**config.mk**
```make
export PLATFORM = asap7
export DESIGN_NAME = logic_unit_acc
export DESIGN_NICKNAME = d
export VERILOG_FILES = /design/src/rtl/logic_unit_pkg.sv /design/src/rtl/logic_fifo2.sv /design/src/rtl/logic_unit_acc.sv
export SDC_FILE = /design/constraint.sdc
export NUM_CORES = 1
export LEC_CHECK = 0
export BUFFER_PORTS_ARGS = -buffer_cell BUFx2_ASAP7_75t_R
export CAP_MARGIN = 5
export CELL_PAD_IN_SITES_DETAIL_PLACEMENT = 0
export CELL_PAD_IN_SITES_GLOBAL_PLACEMENT = 1
export CORE_MARGIN = 1
export CORE_UTILIZATION = 43
export CORNER = BC
export DETAILED_ROUTE_END_ITERATION = 7
export PLACE_DENSITY = 0.73
export REMOVE_ABC_BUFFERS = 1
export SLEW_MARGIN = 20
export SYNTH_ARGS = -nofsm -noshare
export SYNTH_HDL_FRONTEND = slang
export SYNTH_SLANG_ARGS = --single-unit
```
**constraint.sdc**
```tcl
# times in ps, capacitances in fF
create_clock -name iClk -period 660 [get_ports iClk]
set_clock_uncertainty 15 [all_clocks]
set_input_delay 99 -clock iClk [delete_from_list [all_inputs] [get_ports iClk]]
set_output_delay 99 -clock iClk [all_outputs]
set_load 1 [all_outputs]
```
**src/rtl/logic_unit_pkg.sv**
```systemverilog
// Shared opcode encodings and the bitwise operation helper for logic_unit_acc.
package logic_unit_pkg;

    localparam int OP_W  = 3;
    localparam int MAX_W = 32;

    localparam logic [OP_W-1:0] OP_AND   = 3'b000;
    localparam logic [OP_W-1:0] OP_OR    = 3'b001;
    localparam logic [OP_W-1:0] OP_NOTA  = 3'b010;
    localparam logic [OP_W-1:0] OP_XOR   = 3'b011;
    localparam logic [OP_W-1:0] OP_NAND  = 3'b100;
    localparam logic [OP_W-1:0] OP_NOR   = 3'b101;
    localparam logic [OP_W-1:0] OP_XNOR  = 3'b110;
    localparam logic [OP_W-1:0] OP_PASSA = 3'b111;

    // Operates at the widest supported width; callers truncate to their own
    // WIDTH, so inverted upper bits of zero-extended operands are harmless.
    function automatic logic [MAX_W-1:0] op_apply(
        input logic [OP_W-1:0]  op,
        input logic [MAX_W-1:0] x,
        input logic [MAX_W-1:0] y
    );
        logic [MAX_W-1:0] r;
        case (op)
            OP_AND:   r = x & y;
            OP_OR:    r = x | y;
            OP_NOTA:  r = ~x;
            OP_XOR:   r = x ^ y;
            OP_NAND:  r = ~(x & y);
            OP_NOR:   r = ~(x | y);
            OP_XNOR:  r = ~(x ^ y);
            default:  r = x;
        endcase
        return r;
    endfunction

endpackage

```
**src/rtl/logic_fifo2.sv**
```systemverilog
// Two-entry FIFO. Entry 0 is always the head; the head output reads zero
// while the FIFO is empty so downstream flags never show stale data.
module logic_fifo2 #(
    parameter int DW = 10
) (
    input  logic          iClk,
    input  logic          iRst,
    input  logic          iPush,
    input  logic          iPop,
    input  logic [DW-1:0] iData,
    output logic [DW-1:0] oData,
    output logic [1:0]    oOcc
);
    import logic_unit_pkg::*;

    logic [DW-1:0] mem0;
    logic [DW-1:0] mem1;
    logic [1:0]    occ;
    logic          doPush;
    logic          doPop;

    // A full FIFO refuses pushes and an empty one refuses pops.
    always_comb begin
        doPush = iPush && (occ != 2'd2);
        doPop  = iPop  && (occ != 2'd0);
    end

    // Storage and occupancy update; a pop at occupancy 2 shifts entry 1 forward.
    always_ff @(posedge iClk or posedge iRst) begin
        if (iRst) begin
            mem0 <= '0;
            mem1 <= '0;
            occ  <= 2'd0;
        end else begin
            case ({doPush, doPop})
                2'b10: begin
                    if (occ == 2'd0) mem0 <= iData;
                    else             mem1 <= iData;
                    occ <= occ + 2'd1;
                end
                2'b01: begin
                    mem0 <= mem1;
                    occ  <= occ - 2'd1;
                end
                2'b11: begin
                    // only reachable at occupancy 1: the new beat replaces the head
                    mem0 <= iData;
                end
                default: ;
            endcase
        end
    end

    // Head presentation, forced to zero when empty.
    always_comb begin
        oData = (occ != 2'd0) ? mem0 : '0;
        oOcc  = occ;
    end

endmodule

```
**src/rtl/logic_unit_acc.sv**
```systemverilog
// Registered bitwise logic unit with optional accumulate fold, a 2-entry
// output buffer and a delivered-result counter.
module logic_unit_acc #(
    parameter int WIDTH = 8,
    parameter int CNT_W = 8
) (
    input  logic             iClk,
    input  logic             iRst,
    input  logic             iValid,
    output logic             oReady,
    input  logic [WIDTH-1:0] iA,
    input  logic [WIDTH-1:0] iB,
    input  logic [2:0]       iOp,
    input  logic             iAcc,
    input  logic             iFirst,
    output logic             oValid,
    input  logic             iReady,
    output logic [WIDTH-1:0] oResult,
    output logic             oZero,
    output logic             oParity,
    output logic [CNT_W-1:0] oCount
);
    import logic_unit_pkg::*;

    logic [WIDTH-1:0] acc;
    logic [WIDTH-1:0] opX;
    logic [WIDTH-1:0] opY;
    logic [WIDTH-1:0] res;
    logic             accept;
    logic             deliver;
    logic [WIDTH+1:0] pushData;
    logic [WIDTH+1:0] headData;
    logic [1:0]       occ;
    logic [CNT_W-1:0] count;

    // Operand mux: in accumulate mode the accumulator takes the first-operand
    // slot and iA moves to the second, so NOT/PASS act on acc.
    always_comb begin
        opX = iAcc ? acc : iA;
        opY = iAcc ? iA  : iB;
        if (iAcc && iFirst) res = iA;
        else                res = WIDTH'(op_apply(iOp, MAX_W'(opX), MAX_W'(opY)));
        pushData = {^res, (res == '0), res};
    end

    // Handshakes; oReady depends only on registered occupancy and reset.
    always_comb begin
        oReady  = (occ != 2'd2) && !iRst;
        oValid  = (occ != 2'd0);
        accept  = iValid && oReady;
        deliver = oValid && iReady;
    end

    // Accumulator follows every accepted accumulate beat.
    always_ff @(posedge iClk or posedge iRst) begin
        if (iRst)                acc <= '0;
        else if (accept && iAcc) acc <= res;
    end

    // Delivered-result counter, wrapping naturally.
    always_ff @(posedge iClk or posedge iRst) begin
        if (iRst)         count <= '0;
        else if (deliver) count <= count + CNT_W'(1);
    end

    logic_fifo2 #(.DW(WIDTH + 2)) uFifo (
        .iClk  (iClk),
        .iRst  (iRst),
        .iPush (accept),
        .iPop  (deliver),
        .iData (pushData),
        .oData (headData),
        .oOcc  (occ)
    );

    // Head fields fan out to the result ports.
    always_comb begin
        oResult = headData[WIDTH-1:0];
        oZero   = headData[WIDTH];
        oParity = headData[WIDTH+1];
        oCount  = count;
    end

endmodule
```
After elaboration in Yosys (flattened, before gate mapping) --
Cells that the tools add are included.
Storage, ports and cells: register bits 38, output and inout bits 20, bits of input ports 25, logic and storage cells 52
Operators by class: reductions and logical operators 17, add/sub/neg operators 3, bitwise logic cells 8, multiplexer cells 8, eq/ne operators 11
Operator list (count):
- $pmux 8 s7 | 1
- $not 8->8 | 4
- $pmux 10 s3 | 1
- $mux 8 | 3
- $mux 10 | 2
- $eq 3x3->1 const B | 3
- $add 8x1->8 const B | 1
- $and 8x8->8 | 1
- $logic_not 8->1 | 1
- $or 8x8->8 | 1
- $reduce_xor 8->1 | 1
- $xor 8x8->8 | 1
- $logic_and 1x1->1 | 7
- $eq 3x2->1 const B | 2
- $eq 2x2->1 const B | 2
- $pmux 2 s2 | 1
- $reduce_and 2->1 | 2
- $reduce_bool 2->1 | 2
- $eq 3x1->1 const B | 1
- $logic_not 3->1 | 1
- $reduce_bool 3->1 | 1
- $add 2x1->2 const B | 1
- $eq 2x1->1 const B | 1
- $logic_not 2->1 | 1
- 5 further kinds | 5

Longest topological paths before layout --
Gate-level depths: netlist of run 1.
word-level depth 8, depth in mapped cells 12

By module --
Synthesis of run 1 repeated with hierarchy kept, for this count alone.
Unflattened totals: cell total of the unflattened synthesis 375, area total of the unflattened synthesis 49.936 um^2
Modules (own cells, without submodules):
- logic_unit_acc | instances 1, area an instance 32.003 um^2, sequential area each 6.065 um^2, cells each 253
- logic_fifo2 | instances 1, area an instance 17.933 um^2, sequential area each 8.340 um^2, cells each 122

Least setup slack after synthesis of run 1 --
Ideal clock, no wire load.
kind input to register, start input iAcc, end register uFifo.mem0[9], cell stages on the path 11, data required time 630.2 ps, data arrival time 324.6 ps, setup slack 305.6 ps, library setup time 14.8 ps, path buffers 2, cells stage by stage BUFx6f INVx5 BUFx6f AND2x2 OA21x2 OR5x1 AO32x1 OA211x2 OA211x2 AOI211x1 OA31x2
Between the ends: cells in the longest elaborated chain, start to end 8, elaborated cells on any way between the ends 15, classes of those cells mux (6); bitwise (7); reduce/logical (2)
RTL lines:
- start: declaration | line logic_unit_acc.sv:14 | input logic iAcc,
- $mux 8, on equally long branches | line logic_unit_acc.sv:39, logic_unit_acc.sv:40
- $xor 8x8->8, or another cell as far along | line logic_unit_pkg.sv:28, logic_unit_pkg.sv:31
- $not 8->8, on equally long branches | line logic_unit_pkg.sv:31, logic_unit_pkg.sv:29, logic_unit_pkg.sv:30
- $pmux 8 s7 | line logic_unit_pkg.sv:24 | case (op)
- $mux 8 (*) | line logic_unit_acc.sv:41 | if (iAcc && iFirst) res = iA;
- $reduce_xor 8->1 (*) | line logic_unit_acc.sv:43 | pushData = {^res, (res == '0), res};
- $mux 10 | line logic_fifo2.sv:37 | if (occ == 2'd0) mem0 <= iData;
- $pmux 10 s3 (*) | line logic_fifo2.sv:35 | case ({doPush, doPop})
- end signal: assignment | line logic_fifo2.sv:37
- end signal: assignment | line logic_fifo2.sv:42 | mem0 <= mem1;
- end signal: assignment | line logic_fifo2.sv:47 | mem0 <= iData;
- end: declaration | line logic_fifo2.sv:16 | logic [DW-1:0] mem0;
Mark *: on every way between the ends. The rest lies on a longest branch, timed or not. The select of a mux whose other input is x is not followed. A chain may end at the register's enable or synchronous reset.

Worst setup path after layout of run 1 --
Ends and elaborated chain as after synthesis.

==> qor.csv, run 1 <==
metric,value,unit
outcome,"complete, no violations",
cts_tree,built,
ys_warn_count,1,
crit_path_top_delay_cell,BUFx2,
cp.arrival,402,ps
ir_drop,5.80,mV
end_kind,register,
period_minus_slack,389,ps
cpMostUsedCell,OA211x2,
fin_area,59.6,sq um
max_stage_delay,50,ps
cts_root_buf,BUFx4,
ant_nets,0,
tns,0,ps
drt_iter0_drc,71,
grt_max_degree,41,
synth_area,53.3,sq um
crit_family,compound AO/OA/AOI/OAI gates,
synth_cell_types,41,
tightestPinTransition,136,ps
post-dp-hpwl,824,um
finalSetupViolations,0,
die_w,13.1,um
ctsHoldBuffers,0,
layout.nets,504,
worstHoldPathType,reg2reg,
postCtsResizedCells,0,
max_slew_margin,57.5,%
yosysSeqAreaShare,27.0,%
rsz0062_at_grt,false,
clock_latency,42,ps
p_leak,32.4,nW
rows,40,
synth.top_cell.area_share,27.0,%
worstSetupPathType,in2reg,
total_power,0.540,mW
start_kind,input port,
max-clock-path-buffers,2,
routabilityCongestion,0.557,
ioPinCount,45,
syn_inst,411,
grtUsageTotal,7.79,%
yosysTopAreaCell,DFFASRHQNx1,
fp.dieArea,172,sq um
vias_per_cell,7.20,
clkTransAtPathRegs,18,ps
grt_pass1_wl,1810,um
diodes,0,
numCtsBuffers,5,
synth.avg_cell_area,0.130,sq um
period_share,58.9,%
fmax,2570,MHz
maxCapViolations,0,
h-tree-depth,2,
wl,1090,um
avgRoutedWirePerCell,1.95,um
area_growth,11.8,%
synth-seq-cells,38,
cp_num_buf_inv,2,
crit_chain,"BUFx2, INVx5, AND2x2, OA21x2, OR5x1, AO32x1, OA211x2, OA211x2, AOI211x1, OA31x2",
drc,0,
core-area,120,sq um
start_util,44.6,%
grt_pass1_vias,3847,
dpl_cell_area,58.1,sq um
drt_first_pass_iters,3,
post-cts-setup-buffer-count,0,
hold_violations,0,
die_y,13.1,um
layout-drive-gt1-share,37.5,%
clock_sinks,38,
num_vias,4030,
yosys-top-cells-area,"DFFASRHQNx1, OA21x2, AND2x2",
worstPathMaxFanout,35,
slew_violations,0,
grt_overflow,0,
io_buffers,44,
powerDensity,9070,nW/um^2
cp.required,674,ps
==> cell families after synthesis <==
family	Yosys count	synth area share, %
AO/OA/AOI/OAI	137	33.1
XOR/XNOR	9	2.71
buffers and inverters	62	7.80
flip-flops	38	27.0
other	1	0.0821
AND/OR/NAND/NOR	164	29.2
==> worst min-delay path, stage by stage (launching register included) <==
cell and delay [ps]:
DFFASRHQNx1 45, NAND2x1 7, OA21x2 12
==> synth_stat cells, drive strengths merged <==
master / count
AND5: 4
NOR2: 24
AO22: 1
AND2: 37
AO211: 5
OA211: 14
AO32: 6
NAND2: 33
AOI21: 3
OR2: 7
AOI211: 4
AND3: 5
AO31: 1
OA31: 11
OA33: 1
OR4: 15
INV: 40
AOI22: 11
NAND3: 1
AO221: 3
TIEHI: 1
AOI221: 2
NOR3: 5
BUF: 22
OR5: 5
OA21: 36
DFFASRHQN: 38
AND4: 13
OR3: 15
XNOR2: 9
AO21: 17
OAI21: 22
==> state kept, by name, summed over array words and instances, names as in the netlist <==
| name | count |
|---|---|
| uFifo.mem0 | 10 |
| uFifo.mem1 | 10 |
| oCount | 8 |
| acc | 8 |
| uFifo.oOcc | 2 |
==> worst paths after layout <==
kind / end / depth (start not counted) / startpoint / slack, ps
min: uFifo.mem1[6] / 2 / uFifo.mem1[6] / 35
min reg2reg: uFifo.mem1[6] / 2 / uFifo.mem1[6] / 35
min in group asynchronous: oCount[0] / 2 / iRst / 61
max reg2reg: uFifo.mem0[9] / 9 / acc[0] / 359
max in group asynchronous: uFifo.mem1[0] / 3 / iRst / 513
max: uFifo.mem0[9] / 10 / iAcc / 271
==> per-layer routing <==
metal / part of all wire (%) / up-vias / GRT usage, % / wire length, um
M1: - / 1585 / - / -
M2: 40 / 2243 / 17.3 / 439
M3: 51 / 183 / 16.7 / 561
M4: 6.1 / 19 / 1.40 / 67
M5: 2.4 / 0 / 2.12 / 26
M6: 0 / 0 / 0 / 0
M7: 0 / - / 0 / 0
==> cells in the final DEF, fill, tap and decap left out, drive strengths merged <==
cell type,synthesis,routed
NOR2,24,24
AO21,17,17
DFFASRHQN,38,38
AOI21,3,3
INV,40,41
AND5,4,4
NAND3,1,1
AND4,13,13
NAND2,33,33
OA31,11,11
OR4,15,15
TIEHI,1,38
OAI21,22,22
OA211,14,14
AOI221,2,2
NOR3,5,5
OR2,7,7
OR5,5,5
OR3,15,15
AO221,3,3
AO22,1,1
OA21,36,36
BUF,22,53
AND3,5,5
AO32,6,6
AO31,1,1
XNOR2,9,9
AO211,5,5
AOI211,4,4
AOI22,11,11
OA33,1,1
AND2,37,37
==> per-stage QoR <==
step / hold slack (ps) / worst slack, ps / cells / utilization, %
after detailed placement: 35.0 / 230 / 550 / 48.6
final: 35.2 / 271 / 560 / 49.8
after global placement: 35.0 / 234 / 550 / 48.6
after CTS: 35.5 / 275 / 558 / 49.5
after global routing: 36.8 / 260 / 560 / 49.8
after floorplan: 34.0 / 314 / 426 / -
==> layout make-up <==
cell class / instances / area, sq um
clock buffer: 7 / 0.977
clock inverter: 1 / 0.0729
fill: 668 / 60.0
inverter: 40 / 1.84
multi-input combinational: 310 / 34.7
sequential: 38 / 14.4
tap: 80 / 2.33
tie: 38 / 1.66
timing repair buffer: 46 / 3.62
==> report_power, final <==
group	total [mW]	internal [mW]	leakage [nW]	switching [mW]
combinational	0.287	0.150	26.9	0.137
clock	0.0688	0.0393	0.886	0.0295
sequential	0.184	0.148	4.60	0.0365
total	0.540	0.337	32.4	0.203
(Power assumes the default switching activity.)
==> run 2: changes to the inputs <==
==> constraint.sdc (replaced) <==
# times in ps, capacitances in fF
create_clock -name iClk -period 400 [get_ports iClk]
set_clock_uncertainty 15 [all_clocks]
set_input_delay 60 -clock iClk [delete_from_list [all_inputs] [get_ports iClk]]
set_output_delay 60 -clock iClk [all_outputs]
set_load 1 [all_outputs]
==> qor.csv, run 2 (synthesis results as in run 1) <==
metric,value,unit
final_common_cell,BUFx2,
wl,1100,um
outcome,"complete, no violations",
fillers,658,
grt_max_degree,40,
r2r-start,acc[0],
max-clock-path-buffers,2,
clkTransAtPathRegs,16,ps
postCtsResizedCells,0,
hp-start,iReady,
core-area,120,sq um
r2r_end,uFifo.mem0[9],
hold_violations,0,
cp.required,412,ps
pwr-share-comb,55.4,%
drt_first_pass_iters,4,
drt_iter0_drc,53,
rows,40,
grtUsageTotal,7.79,%
diodes,0,
power.internal,0.528,mW
numCtsBuffers,5,
pwr-share-clk,9.3,%
period_share,80.8,%
p_seq_share,35.4,%
fp.dieArea,172,sq um
die_y,13.1,um
start_kind,input port,
fmax,3090,MHz
layout-drive-gt1-share,37.6,%
cp.arrival,335,ps
routabilityCongestion,0.537,
start_util,44.6,%
post-cts-setup-buffer-count,0,
powerDensity,14500,nW/um^2
crit_chain,"BUFx2, INVx5, AND2x2, OA21x2, OR5x1, AO32x1, OA211x2, OA211x2, AOI211x1, OA31x2",
worstHoldPathType,in2reg,
layout.nets,506,
rsz0062_at_grt,false,
ir_drop,8.94,mV
p_leak,31.9,nW
io_buffers,44,
top_regs,"uFifo.mem0: 10 flops, uFifo.mem1: 10 flops",
layout_common_cells,"BUFx2, DFFASRHQNx1, TIEHIx1",
reg2reg_depth,9,
grt_pass1_vias,3758,
endpoint,uFifo.mem1[9],
h-tree-depth,2,
post-dp-hpwl,842,um
tightestPinTransition,134,ps
end_kind,register,
ctsHoldBuffers,0,
tns,0,ps
ioPinCount,45,
cts_tree,built,
avgRoutedWirePerCell,1.95,um
cts_root_buf,BUFx4,
grt_overflow,0,
period_minus_slack,323,ps
maxCapViolations,0,
ant_nets,0,
switchingPower,0.331,mW
drc,0,
hold_ws,26.1,ps
clock_sinks,38,
worstPathMaxFanout,26,
setup.worst_path.start,iAcc,
num_vias,3978,
area_growth,11.1,%
die_w,13.1,um
cpMostUsedCell,OA211x2,
vias_per_cell,7.09,
clock_latency,41,ps
r2r_slack,100,ps
slew_violations,0,
finalSetupViolations,0,
max_slew_margin,58.1,%
worstSetupPathType,in2reg,
p_sw_share,38.5,%
max_stage_delay,36,ps
final_core_util,49.5,%
grt_pass1_wl,1830,um
crit_path_top_delay_cell,BUFx2,
run 2: how the worst min path moves through the flow:
| stage | end | depth (start not counted) |
|---|---|---|
| floorplan | uFifo.mem1[0] | 2 |
| global route | uFifo.oOcc[1] | 3 |
| finish | uFifo.oOcc[1] | 3 |
| CTS | uFifo.oOcc[1] | 3 |
| global placement | uFifo.mem1[1] | 2 |
| detailed placement | uFifo.mem1[2] | 2 |
run 2: area by class of cell:
| cell class | instances | area, sq um | area share (%) |
|---|---|---|---|
| Tap cell | 80 | 2.33 | 3.94 |
| Multi-Input combinational cell | 310 | 34.7 | 58.6 |
| Clock buffer | 7 | 0.656 | 1.11 |
| Timing Repair Buffer | 48 | 3.62 | 6.11 |
| Tie cell | 38 | 1.66 | 2.81 |
| Inverter | 40 | 1.84 | 3.10 |
| Sequential cell | 38 | 14.4 | 24.3 |
run 2: routing by layer:
metal  wire (um)  vias up  track usage, %
M2           454     2210            18.1
M1             -     1588               -
M5            26        0            2.03
M4            58       21            1.51
M7             0        -               0
M3           556      159            16.1
M6             0        0               0
run 2: worst max-delay path: cells and delay by family:
kind	cells	cell delay [ps]
AOI/OAI and AO/OA	6	144
buffers and inverters	2	65
and+or+nand+nor	2	60
run 2: power groups by stage:
stage	sequential (mW)	combinational, mW	clock, mW
after CTS	0.304	0.479	0.0821
after global placement	0.307	0.475	0
after floorplan	0.302	0.379	0
final	0.303	0.475	0.0795
after detailed placement	0.307	0.478	0
after global routing	0.308	0.501	0.0856
run 2: through the flow:
step                      instance area [sq um]  std cells  power [mW]  setup WS (ps)
after global placement                     58.5        554       0.782           39.8
after detailed placement                   58.5        554       0.785           35.9
after floorplan                            52.6        426       0.681           93.4
final                                      59.2        561       0.858           76.7
after global routing                       59.2        561       0.895           70.3
after CTS                                  59.2        561       0.866           79.2
